[src/rtl/ads_seq_ctrl.sv]
// ads_seq_ctrl: ADS1115 transaction sequencer.
// Configures the ADC for continuous conversion, points at the conversion
// register, then reads a 16-bit sample every CONV_WAIT cycles. Talks to an I2C
// byte engine with one command outstanding at a time.
// Optional: define ADS_SEQ_RSP_TIMEOUT_EN to add a response watchdog
// (parameter RSP_TIMEOUT); expiry is handled like a NACK.
module ads_seq_ctrl #(
  parameter logic [6:0] I2C_ADDR  = 7'h48,
  parameter logic [2:0] PGA       = 3'b001,
  parameter logic [7:0] CFG_LO    = 8'h83,
  parameter int         CONV_WAIT = 400000,
  parameter int         BACKOFF   = 50000
`ifdef ADS_SEQ_RSP_TIMEOUT_EN
  , parameter int       RSP_TIMEOUT = 65535
`endif
) (
  input  logic        clk,
  input  logic        reset,
  input  logic        enable,
  input  logic [2:0]  cfg_mux,
  output logic        cmd_valid,
  input  logic        cmd_ready,
  output logic [2:0]  cmd_op,
  output logic [7:0]  cmd_data,
  input  logic        rsp_valid,
  input  logic        rsp_nack,
  input  logic [7:0]  rsp_data,
  output logic [15:0] sample,
  output logic        sample_valid,
  output logic        busy,
  output logic        err,
  output logic [7:0]  err_cnt
);
  localparam logic [2:0] OP_START  = 3'd0;
  localparam logic [2:0] OP_WRITE  = 3'd1;
  localparam logic [2:0] OP_RDACK  = 3'd2;
  localparam logic [2:0] OP_RDNACK = 3'd3;
  localparam logic [2:0] OP_STOP   = 3'd4;

  localparam int MAXC = (CONV_WAIT > BACKOFF) ? CONV_WAIT : BACKOFF;
  localparam int CW   = $clog2(MAXC + 1);
  localparam logic [CW-1:0] WAIT_LAST = CW'(CONV_WAIT - 1);
  localparam logic [CW-1:0] BOFF_LAST = CW'(BACKOFF - 1);

  typedef enum logic [2:0] {S_IDLE, S_CFG, S_PTR, S_WAIT, S_RD, S_ERR, S_BACKOFF} state_t;
  state_t state, state_n;

  logic [2:0]    step;   // command index within the current transaction
  logic          pend;   // a command was accepted and its response is owed
  logic [CW-1:0] cnt;    // WAIT / BACKOFF dwell counter
  logic [2:0]    mux_l;  // mux captured when CFG is entered
  logic [7:0]    msb, lsb;
  logic [2:0]    op;
  logic [7:0]    wdata;
  logic          rsp, fail, done, tmo;

`ifdef ADS_SEQ_RSP_TIMEOUT_EN
  localparam int TW = $clog2(RSP_TIMEOUT + 1);
  logic [TW-1:0] wdog;
  assign tmo = pend && !rsp_valid && (wdog == TW'(RSP_TIMEOUT - 1));

  // Watchdog: restarts on every accepted command, runs while a response is owed
  always_ff @(posedge clk or negedge reset) begin
    if (!reset)                     wdog <= '0;
    else if (cmd_valid && cmd_ready) wdog <= '0;
    else if (pend)                  wdog <= wdog + TW'(1);
  end
`else
  assign tmo = 1'b0;
`endif

  assign rsp       = pend && rsp_valid;
  assign fail      = (rsp && op == OP_WRITE && rsp_nack) || tmo;
  assign done      = rsp && op == OP_STOP;
  assign cmd_valid = (state == S_CFG || state == S_PTR || state == S_RD || state == S_ERR) && !pend;
  assign cmd_op    = op;
  assign cmd_data  = (op == OP_WRITE) ? wdata : 8'h00;
  assign busy      = (state != S_IDLE);

  // Command table: op/byte for the current transaction step
  always_comb begin
    op    = OP_START;
    wdata = 8'h00;
    case (state)
      S_CFG: begin
        case (step)
          3'd0:    op = OP_START;
          3'd1:    begin op = OP_WRITE; wdata = {I2C_ADDR, 1'b0}; end
          3'd2:    begin op = OP_WRITE; wdata = 8'h01; end
          3'd3:    begin op = OP_WRITE; wdata = {1'b1, mux_l, PGA, 1'b0}; end
          3'd4:    begin op = OP_WRITE; wdata = CFG_LO; end
          default: op = OP_STOP;
        endcase
      end
      S_PTR: begin
        case (step)
          3'd0:    op = OP_START;
          3'd1:    begin op = OP_WRITE; wdata = {I2C_ADDR, 1'b0}; end
          3'd2:    begin op = OP_WRITE; wdata = 8'h00; end
          default: op = OP_STOP;
        endcase
      end
      S_RD: begin
        case (step)
          3'd0:    op = OP_START;
          3'd1:    begin op = OP_WRITE; wdata = {I2C_ADDR, 1'b1}; end
          3'd2:    op = OP_RDACK;
          3'd3:    op = OP_RDNACK;
          default: op = OP_STOP;
        endcase
      end
      S_ERR:   op = OP_STOP;
      default: op = OP_START;
    endcase
  end

  // Next state: transactions run to their STOP; enable only gates new ones
  always_comb begin
    state_n = state;
    case (state)
      S_IDLE:    if (enable) state_n = S_CFG;
      S_CFG:     if (fail) state_n = S_ERR; else if (done) state_n = enable ? S_PTR : S_IDLE;
      S_PTR:     if (fail) state_n = S_ERR; else if (done) state_n = enable ? S_WAIT : S_IDLE;
      S_WAIT: begin
        if (!enable)                 state_n = S_IDLE;
        else if (cfg_mux != mux_l)   state_n = S_CFG;
        else if (cnt == WAIT_LAST)   state_n = S_RD;
      end
      S_RD:      if (fail) state_n = S_ERR; else if (done) state_n = enable ? S_WAIT : S_IDLE;
      // A STOP that times out in ERR skips straight to the backoff
      S_ERR:     if (fail || done) state_n = S_BACKOFF;
      S_BACKOFF: if (cnt == BOFF_LAST) state_n = enable ? S_CFG : S_IDLE;
      default:   state_n = S_IDLE;
    endcase
  end

  // State register
  always_ff @(posedge clk or negedge reset) begin
    if (!reset) state <= S_IDLE;
    else        state <= state_n;
  end

  // Step/handshake tracking, dwell counter, read capture and error bookkeeping
  always_ff @(posedge clk or negedge reset) begin
    if (!reset) begin
      step         <= '0;
      pend         <= 1'b0;
      cnt          <= '0;
      mux_l        <= '0;
      msb          <= '0;
      lsb          <= '0;
      sample       <= '0;
      sample_valid <= 1'b0;
      err          <= 1'b0;
      err_cnt      <= '0;
    end else begin
      sample_valid <= 1'b0;
      if (state_n != state) begin
        step <= '0;
        pend <= 1'b0;
        cnt  <= '0;
      end else begin
        if (cmd_valid && cmd_ready) pend <= 1'b1;
        else if (rsp) begin
          pend <= 1'b0;
          step <= step + 3'd1;
        end
        if (state == S_WAIT || state == S_BACKOFF) cnt <= cnt + CW'(1);
      end
      if (state_n == S_CFG && state != S_CFG) mux_l <= cfg_mux;
      if (rsp && state == S_RD && op == OP_RDACK)  msb <= rsp_data;
      if (rsp && state == S_RD && op == OP_RDNACK) lsb <= rsp_data;
      if (done && state == S_RD) begin
        sample       <= {msb, lsb};
        sample_valid <= 1'b1;
        err          <= 1'b0;
      end
      if (fail) begin
        err <= 1'b1;
        if (err_cnt != 8'hFF) err_cnt <= err_cnt + 8'd1;
      end
    end
  end
endmodule

[config.mk]
export PLATFORM = asap7
export DESIGN_NAME = ads_seq_ctrl
export DESIGN_NICKNAME = d
export VERILOG_FILES = /design/src/rtl/ads_seq_ctrl.sv
export SDC_FILE = /design/constraint.sdc
export NUM_CORES = 1
export LEC_CHECK = 0
export ABC_AREA = 1
export BUFFER_PORTS_ARGS = -buffer_cell BUFx2_ASAP7_75t_R
export CORE_MARGIN = 1
export CORE_UTILIZATION = 54
export CORNER = WC
export CTS_CLUSTER_DIAMETER = 8
export CTS_CLUSTER_SIZE = 10
export DETAILED_ROUTE_END_ITERATION = 16
export PLACE_DENSITY = 0.79
export SLEW_MARGIN = 30
export SYNTH_ARGS = -nofsm -noshare
export SYNTH_HDL_FRONTEND = slang
export SYNTH_SLANG_ARGS = --single-unit
[constraint.sdc]
# times in ps, capacitances in fF
create_clock -name clk -period 570 [get_ports clk]
set_input_delay 142.5 -clock clk [delete_from_list [all_inputs] [get_ports clk]]
set_output_delay 142.5 -clock clk [all_outputs]
set_load 2 [all_outputs]
==> results of run 1 <==
[layer usage]
layer  vias to the layer above  routed length (µm)  global-route usage, %
M7                           -                   0                      0
M6                           0                   0                      0
M5                           0                  45                   3.14
M4                          48                  92                   2.35
M3                         209                 619                   19.7
M2                        2440                 432                   19.6
M1                        1762                   -                      -
[power by group through the flow]
stage | sequential, mW | combinational [mW] | clock, mW
finish | 0.0934 | 0.161 | 0.0760
global route | 0.0936 | 0.168 | 0.0808
CTS | 0.0933 | 0.152 | 0.0770
detailed placement | 0.0955 | 0.147 | 0
global placement | 0.0957 | 0.145 | 0
floorplan | 0.0947 | 0.118 | 0
[metrics by stage]
step,std cells,area [µm²]
floorplan,550,68.2
global placement,707,76.3
detailed placement,707,76.3
CTS,731,79.3
global route,738,80.3
finish,738,80.3
[Yosys cell counts (all sizes together) (2+ instances only)]
library cell,number
AO32,2
OAI21,20
AND3,22
XOR2,19
AO21,38
AOI211,2
AOI21,14
AND2,16
OR2,2
NOR3,6
NAND2,41
NOR2,74
NAND3,18
OA21,13
AND4,3
OR3,5
INV,85
DFFASRHQN,71
BUF,22
[critical path: cells and delay by family (launching register included)]
family	cells	cell delay, ps
buffers and inverters	5	150
AOI/OAI and AO/OA	1	46
DFF	1	97
and+or+nand+nor	2	56
[logic make-up (layout without fill, tap and decap cells)]
kind of cell | after synthesis | after routing | share of synthesized area, %
AOI/OAI and AO/OA | 92 | 92 | 14.7
and+or+nand+nor | 187 | 187 | 29.6
other | 2 | 73 | 0.134
buffers and inverters | 107 | 215 | 9.23
DFF | 71 | 71 | 41.3
xor gates and xnor gates | 20 | 20 | 4.93
[final timing paths]
path                       slack, ps          end        start
max                              -15  cmd_data[4]     state[1]
min                               64    sample[5]        reset
max reg2reg                       -8         pend     state[1]
min reg2reg                      101          err          err
max in group asynchronous        344       msb[1]        reset
min in group clk                  79       msb[7]  rsp_data[7]
[what timing repair did]
item	in CTS	in global routing
endpoints found under the setup margin	10	34
setup buffers	9	7
resized for setup	12	10
pin swaps	14	16
[cell type report]
cell class,count,area (µm²)
Clock buffer,11,1.27
Clock inverter,4,0.554
Fill cell,615,37.5
Inverter,85,3.98
Multi-Input combinational cell,299,32.4
Sequential cell,71,26.9
Tap cell,80,2.33
Tie cell,73,3.19
Timing Repair Buffer,115,9.65
[sequential cells by signal (all words and copies together), names as in the netlist]
register      flops
step              3
msb               8
state             3
err_cnt           8
sample           16
pend              1
mux_l             3
cnt              19
lsb               8
err               1
sample_valid      1
==> results.sh, run 1 <==
export IMPL_run_status="finished with violations"
export IMPL_failed_checks="setup timing"
export IMPL_io_pins=56
export IMPL_cts_buffers=9
export IMPL_ys_ff_latch=71
export IMPL_ctsLongestPathBuffers=2
export IMPL_synthFlopType="DFFASRHQNx1"
export IMPL_cp_cell_sequence="BUFx6f -> BUFx6f -> NAND3x2 -> BUFx3 -> AND2x4 -> INVx2 -> AO32x1 -> BUFx3"
export IMPL_root_buffer="BUFx4"
export IMPL_dr_first_iter_drc_count=86
export IMPL_die_area_um2=168
export IMPL_holdBufCountCts=0
export IMPL_syn_inst=479
export IMPL_clk_latency_ps=92
export IMPL_firstDrtPassIters=4
export IMPL_area_growth_pct=23.4
export IMPL_arrival_ps=442
export IMPL_p_int_mw=0.186
export IMPL_peakVddDrop_mv=2.86
export IMPL_layout_commonest_cell="BUFx2"
export IMPL_setup_ws_ps=-15.0
export IMPL_vias_per_cell=6.04
export IMPL_swShare_pct=43.3
export IMPL_synth_cell_type_count=35
export IMPL_required_ps=428
export IMPL_synth_yosys_seq_area_share_pct=41.3
export IMPL_syn_avg_cell_area_um2=0.136
export IMPL_finalSetupViolCount=17
export IMPL_synthTopCellsByArea="DFFASRHQNx1 41%, NOR2x1 8.5%, INVx1 5.4%"
export IMPL_cts_htree_levels=3
export IMPL_wl_mm=1.19
export IMPL_antennaDiodeCount=0
export IMPL_start_util_pct=55.3
export IMPL_grt_pass1_wl_mm=2.01
export IMPL_core_area_um2=118
export IMPL_cpMaxStageDelayCell="DFFASRHQNx1"
export IMPL_netlist_area_um2=65.1
export IMPL_power_total_mw=0.331
export IMPL_ant_nets=0
export IMPL_drcViolationCount=0
export IMPL_slew_headroom_pct=54.8
export IMPL_fin_crit_ps=585
export IMPL_die_w_um=13.0
export IMPL_path_clk_slew_ps=36
export IMPL_num_vias=4459
export IMPL_p_clk_share_pct=23.0
export IMPL_worst_pin_slew_ps=145
export IMPL_start_kind="flip-flop"
export IMPL_hold_viol=0
export IMPL_final_cell_mix="84 x BUFx2, 77 x INVx1, 71 x DFFASRHQNx1, 71 x TIEHIx1, 62 x NOR2x1"
export IMPL_cts_tree="done"
export IMPL_rsz0062_at_grt="true"
export IMPL_rr_worst_depth=16
export IMPL_grtUsageTotal_pct=9.17
export IMPL_crit_path_end_kind="primary output"
export IMPL_layout_drive_gt1_share_pct=32.1
export IMPL_slew_viol_final=0
export IMPL_combPwrFrac_pct=48.7
export IMPL_powerDensity_nw_per_um2=4120
export IMPL_row_count=40
export IMPL_path_class="flip-flop to primary output"
export IMPL_setup_tns_ps=-99.6
export IMPL_nets=671
export IMPL_synth_top_area_cell="DFFASRHQNx1"
export IMPL_cap_violations=0
export IMPL_power_leakage_nw=972
export IMPL_die_height_um=13.0
export IMPL_worst_hold_slack_ps=63.8
export IMPL_synthArstFlopShare_pct=100
export IMPL_grt_max_degree=42
export IMPL_grt_pass1_vias=4387
export IMPL_cts_sinks=71
export IMPL_yosysWarnings=1
export IMPL_dp_hpwl_um=922
export IMPL_place_gp_congestion=0.544
export IMPL_finalCoreUtilization_pct=68.2
export IMPL_min_period_over_period_pct=103
export IMPL_io_buffers=53
export IMPL_synth_top_area_share_pct=41.3
export IMPL_hp_class="input pin to async pin"
export IMPL_grt_overflow_total=0
export IMPL_max_freq_mhz=1710
export IMPL_post_place_ws_ps=-1.24
export IMPL_wl_per_cell_um=1.61
export IMPL_critPathMaxStageDelay_ps=97
export IMPL_p_sw_mw=0.143
export IMPL_power_frac_seq_pct=28.3
export IMPL_clock_skew_ps=6.86
export IMPL_crit_fanout=3
No activity file was read; power rests on OpenSTA's default activity.
==> run 2: changes to the inputs <==
- SKIP_CTS_REPAIR_TIMING: not set -> 1
==> run 2 against run 1 <==
Net effect: the run still ends with setup timing unresolved; die area stayed put; combinational power is 7% higher; utilization rose by 0.17 points; critical path depth stayed put; non-clock buffer count decreased by 2; register-to-register slack hardly changed; maximum frequency increased by 0.25%; clock-buffer cell count unchanged; largest power group unchanged; highest routed layer unchanged.
==> results.sh, run 2 (synthesis gave the netlist of run 1 again) <==
export IMPL_run_status="finished with violations"
export IMPL_failed_checks="setup timing"
export IMPL_firstDrtPassIters=4
export IMPL_p_sw_mw=0.147
export IMPL_crit_path_end_kind="primary output"
export IMPL_groute_layer_m2_usage_pct=19.3
export IMPL_rsz0062_at_grt="true"
export IMPL_largest_reg_flops=19
export IMPL_hold_viol=0
export IMPL_fin_crit_ps=584
export IMPL_root_buffer="BUFx4"
export IMPL_min_period_over_period_pct=102
export IMPL_vias_per_cell=6.09
export IMPL_dr_first_iter_drc_count=97
export IMPL_path_clk_slew_ps=36
export IMPL_wl_per_cell_um=1.61
export IMPL_reg2reg_from="state[1]"
export IMPL_crit_family="compound AO/OA/AOI/OAI gates"
export IMPL_grt_overflow_total=0
export IMPL_layout_commonest_cell="BUFx2"
export IMPL_slew_headroom_pct=54.6
export IMPL_nets=669
export IMPL_power_leakage_nw=972
export IMPL_die_height_um=13.0
export IMPL_clock_skew_ps=7.00
export IMPL_peakVddDrop_mv=3.09
export IMPL_ant_nets=0
export IMPL_rrSetupSlack_ps=-8
export IMPL_io_pins=56
export IMPL_area_growth_pct=23.7
export IMPL_cap_violations=0
export IMPL_final_cell_mix="85 x BUFx2, 76 x INVx1, 71 x DFFASRHQNx1, 71 x TIEHIx1, 59 x NOR2x1"
export IMPL_start_util_pct=55.3
export IMPL_clk_latency_ps=92
export IMPL_cts_sinks=71
export IMPL_hp_class="input pin to async pin"
export IMPL_finalSetupViolCount=21
export IMPL_power_frac_seq_pct=27.4
export IMPL_grt_pass1_wl_mm=1.97
export IMPL_grtUsageTotal_pct=8.99
export IMPL_crit_fanout=8
export IMPL_place_area_um2=76.3
export IMPL_cp_cell_sequence="BUFx6f -> NOR2x1 -> NAND2x1 -> NAND2x1 -> OAI21x1 -> AOI21x1 -> OA21x2 -> BUFx6f"
export IMPL_critPathMaxStageDelay_ps=97
export IMPL_start_kind="flip-flop"
export IMPL_cpMaxStageDelayCell="DFFASRHQNx1"
export IMPL_setup_ws_ps=-13.5
export IMPL_num_vias=4481
export IMPL_io_buffers=53
export IMPL_rr_worst_depth=16
export IMPL_swShare_pct=43.1
export IMPL_reg_top3="cnt (19), sample (16)"
export IMPL_worst_hold_slack_ps=63.5
export IMPL_busiest_layer="M2"
export IMPL_place_gp_congestion=0.544
export IMPL_powerDensity_nw_per_um2=4240
export IMPL_path_buf_inv=2
export IMPL_p_clk_share_pct=22.3
export IMPL_fill_cells=614
export IMPL_max_freq_mhz=1710
export IMPL_ctsLongestPathBuffers=2
export IMPL_grt_pass1_vias=4332
export IMPL_p_int_mw=0.193
export IMPL_die_w_um=13.0
export IMPL_use_m4_pct=2.35
export IMPL_layout_drive_gt1_share_pct=32.5
export IMPL_finalCoreUtilization_pct=68.3
export IMPL_grt_max_degree=42
export IMPL_antennaDiodeCount=0
export IMPL_dp_hpwl_um=922
export IMPL_core_area_um2=118
export IMPL_wl_mm=1.18
export IMPL_reg2reg_to="cnt[11]"
export IMPL_cts_tree="done"
export IMPL_combPwrFrac_pct=50.4
export IMPL_worst_pin_slew_ps=145
export IMPL_m3_usage_pct=19.2
export IMPL_path_class="flip-flop to primary output"
export IMPL_die_area_um2=168
export IMPL_cts_buffers=9
export IMPL_cts_htree_levels=3
export IMPL_drcViolationCount=0
export IMPL_row_count=40
export IMPL_arrival_ps=441
export IMPL_required_ps=428
export IMPL_final_area_um2=80.5
export IMPL_top_register="cnt"
export IMPL_slew_viol_final=0
==> run 2: cell count changes in the layout (fill, tap and decap cells not counted) <==
cell	delta
BUFx3	-4
NOR2x1	-3
NOR2x2	+3
INVx3	+2
AND2x2	-1
AND2x4	+1
BUFx12f	+1
BUFx2	+1
BUFx4f	+1
BUFx6f	-1
INVx1	-1
INVx4	-1
==> run 2: metrics by stage <==
step	TNS (ps)	worst slack [ps]	std cells	total power [mW]
finish	-103	-13.5	736	0.341
global route	-520	-32.0	736	0.353
CTS	-119	-42.1	722	0.317
detailed placement	-7.16	-1.24	707	0.242
global placement	0	4.65	707	0.241
floorplan	-103	-15.5	550	0.213
==> run 2: layout make-up <==
class / instances / area [µm²] / share of cell area (%)
Multi-Input combinational cell: 299 / 32.6 / 40.5
Sequential cell: 71 / 26.9 / 33.4
Timing Repair Buffer: 113 / 9.61 / 11.9
Inverter: 85 / 3.99 / 4.96
Tie cell: 73 / 3.19 / 3.97
Tap cell: 80 / 2.33 / 2.90
Clock buffer: 11 / 1.27 / 1.58
Clock inverter: 4 / 0.554 / 0.688
==> run 2: layer usage <==
metal	vias up	wire (µm)
M4	50	92
M3	205	614
M7	-	0
M6	0	0
M2	2468	428
M5	0	46
M1	1758	-
==> run 2: how the worst max path moves through the flow <==
stage,cells past startpoint,start,slack [ps],to
floorplan,15,state[1],-16,pend
global placement,14,cfg_mux[2],5,cnt[15]
detailed placement,14,cfg_mux[2],-1,cnt[13]
CTS,9,state[1],-42,cmd_data[7]
global route,8,step[0],-32,cmd_data[7]
finish,8,step[0],-14,cmd_data[7]
==> run 2: power by group through the flow <==
stage	registers, mW	clock network, mW	logic, mW
after floorplan	0.0947	0	0.118
after global placement	0.0957	0	0.145
after detailed placement	0.0955	0	0.147
after CTS	0.0933	0.0770	0.147
after global routing	0.0936	0.0808	0.179
final	0.0935	0.0760	0.172
==> run 2: worst register-to-register path: cells and delay by family, from the launching register on <==
family / cells / stage delay, ps
DFF: 1 / 97
and+or+nand+nor: 5 / 144
buffers and inverters: 5 / 167
AOI/OAI and AO/OA: 6 / 143
==> run 3: changes to the inputs <==
- CORE_ASPECT_RATIO: not set -> 0.75
==> run 3 against run 2 <==
Net effect: the flow still finishes with violations (setup timing); register-to-register slack got worse by 26 ps; sequential power rose by 1%; via count is 1.9% higher; clock power shrank 4.6%; cell area shrank 0.65%; first-iteration DRC count down 19%; critical path depth rose by 1; hold slack worse by 30 ps; clock-buffer cell count down 1; global-route usage is 0.28 points lower; highest routed layer unchanged.
==> results.sh, run 3 (synthesis gave the netlist of run 1 again) <==
export IMPL_crit_path_end="cmd_data[7]"
export IMPL_power_frac_seq_pct=28.1
export IMPL_hold_viol=0
export IMPL_grt_overflow_total=0
export IMPL_max_freq_mhz=1610
export IMPL_layout_drive_gt1_share_pct=32.3
export IMPL_clock_skew_ps=7.02
export IMPL_die_height_um=11.5
export IMPL_run_status="finished with violations"
export IMPL_dr_first_iter_drc_count=79
export IMPL_rrSetupSlack_ps=-34
export IMPL_start_kind="flip-flop"
export IMPL_grtUsageTotal_pct=8.71
export IMPL_crit_fanout=7
export IMPL_layout_commonest_cell="BUFx2"
export IMPL_clk_latency_ps=94
export IMPL_ant_nets=0
export IMPL_root_buffer="BUFx4"
export IMPL_start_util_pct=56.1
export IMPL_cts_tree="done"
export IMPL_path_class="flip-flop to primary output"
export IMPL_fill_cells=585
export IMPL_path_clk_slew_ps=37
export IMPL_reg_top3="cnt (19), sample (16)"
export IMPL_nets=669
export IMPL_setup_tns_ps=-730
export IMPL_row_count=34
export IMPL_p_clk_share_pct=21.5
export IMPL_multi_input_comb_area_um2=32.5
export IMPL_required_ps=428
export IMPL_hp_class="input pin to async pin"
export IMPL_cap_violations=0
export IMPL_reg2reg_to="cnt[14]"
export IMPL_slew_viol_final=0
export IMPL_cts_sinks=71
export IMPL_crit_path_end_kind="primary output"
export IMPL_die_area_um2=169
export IMPL_finalSetupViolCount=31
export IMPL_wl_mm=1.20
export IMPL_num_vias=4568
export IMPL_vias_per_cell=6.30
export IMPL_combPwrFrac_pct=50.4
export IMPL_final_cell_mix="81 x BUFx2, 78 x INVx1, 71 x DFFASRHQNx1, 71 x TIEHIx1, 59 x NOR2x1"
export IMPL_firstDrtPassIters=4
export IMPL_grt_max_degree=43
export IMPL_regArea_um2=26.9
export IMPL_p_sw_mw=0.150
export IMPL_antennaDiodeCount=0
export IMPL_largest_reg_flops=19
export IMPL_drcViolationCount=0
export IMPL_power_leakage_nw=976
export IMPL_fin_crit_ps=623
export IMPL_core_area_um2=116
export IMPL_place_gp_congestion=0.557
export IMPL_wl_per_cell_um=1.66
export IMPL_startpoint="step[0]"
export IMPL_rr_worst_depth=15
export IMPL_die_w_um=14.7
export IMPL_finalCoreUtilization_pct=69.0
export IMPL_min_period_over_period_pct=109
export IMPL_io_pins=56
export IMPL_swShare_pct=44.5
export IMPL_powerDensity_nw_per_um2=4220
export IMPL_failed_checks="setup timing"
export IMPL_cts_buffers=9
export IMPL_area_growth_pct=22.9
export IMPL_grt_pass1_vias=4129
export IMPL_ctsLongestPathBuffers=2
export IMPL_setup_ws_ps=-52.8
export IMPL_rsz0062_at_grt="true"
export IMPL_io_buffers=53
export IMPL_reg2reg_from="step[0]"
export IMPL_dp_hpwl_um=911
export IMPL_top_register="cnt"
export IMPL_p_int_mw=0.186
export IMPL_peakVddDrop_mv=1.73
export IMPL_grt_pass1_wl_mm=1.92
export IMPL_worst_pin_slew_ps=114
export IMPL_arrival_ps=480
export IMPL_cts_htree_levels=3
export IMPL_slew_headroom_pct=64.5
-- run 3: worst min-delay path by stage --
stage | start | to | slack [ps]
3_3_place_gp | sample[4] | sample[4] | 102
5_1_grt | reset | cnt[0] | 27
3_5_place_dp | sample[12] | sample[12] | 101
6_report | reset | cnt[7] | 34
2_1_floorplan | mux_l[0] | mux_l[0] | 103
4_1_cts | rsp_data[7] | msb[7] | 74
-- run 3: metrics by stage --
| stage | setup WS (ps) | total power, mW | hold slack (ps) | cells | area [µm²] |
|---|---|---|---|---|---|
| floorplan | -15.5 | 0.213 | 103 | 550 | 68.2 |
| global placement | -15.4 | 0.236 | 102 | 686 | 75.2 |
| detailed placement | -16.7 | 0.238 | 101 | 686 | 75.2 |
| CTS | -70.3 | 0.309 | 73.9 | 702 | 76.7 |
| global route | -68.0 | 0.349 | 27.4 | 725 | 80.0 |
| finish | -52.8 | 0.337 | 33.7 | 725 | 80.0 |
-- run 3: cell type report --
type | instances | area share (%)
clock inverters | 6 | 0.693
tie cells | 73 | 3.99
well taps | 68 | 2.48
flip-flops and latches | 71 | 33.6
clock buffers | 10 | 1.24
inverters | 85 | 4.94
multi-input cells | 299 | 40.6
repair buffers | 113 | 12.4
-- run 3: layer usage --
layer | wire length, µm | GRT usage [%]
M3 | 565 | 16.0
M7 | 0 | 0
M4 | 132 | 2.30
M5 | 39 | 2.68
M2 | 463 | 22.0
M6 | 0 | 0
-- run 3: critical path, cell delays in order, from the launching register on --
cell         delay, ps
DFFASRHQNx1        134
BUFx3               49
NOR2x1              21
INVx1               18
NOR2x1              21
AOI21x1             22
AOI21x1             28
BUFx3               35
OA21x2              35
BUFx6f              25
-- run 3: power groups by stage --
stage	Sequential [mW]	Combinational, mW	Clock [mW]
after global routing	0.0951	0.177	0.0771
final	0.0947	0.170	0.0725
after global placement	0.0974	0.139	0
after detailed placement	0.0976	0.140	0
after CTS	0.0952	0.140	0.0738
after floorplan	0.0947	0.118	0
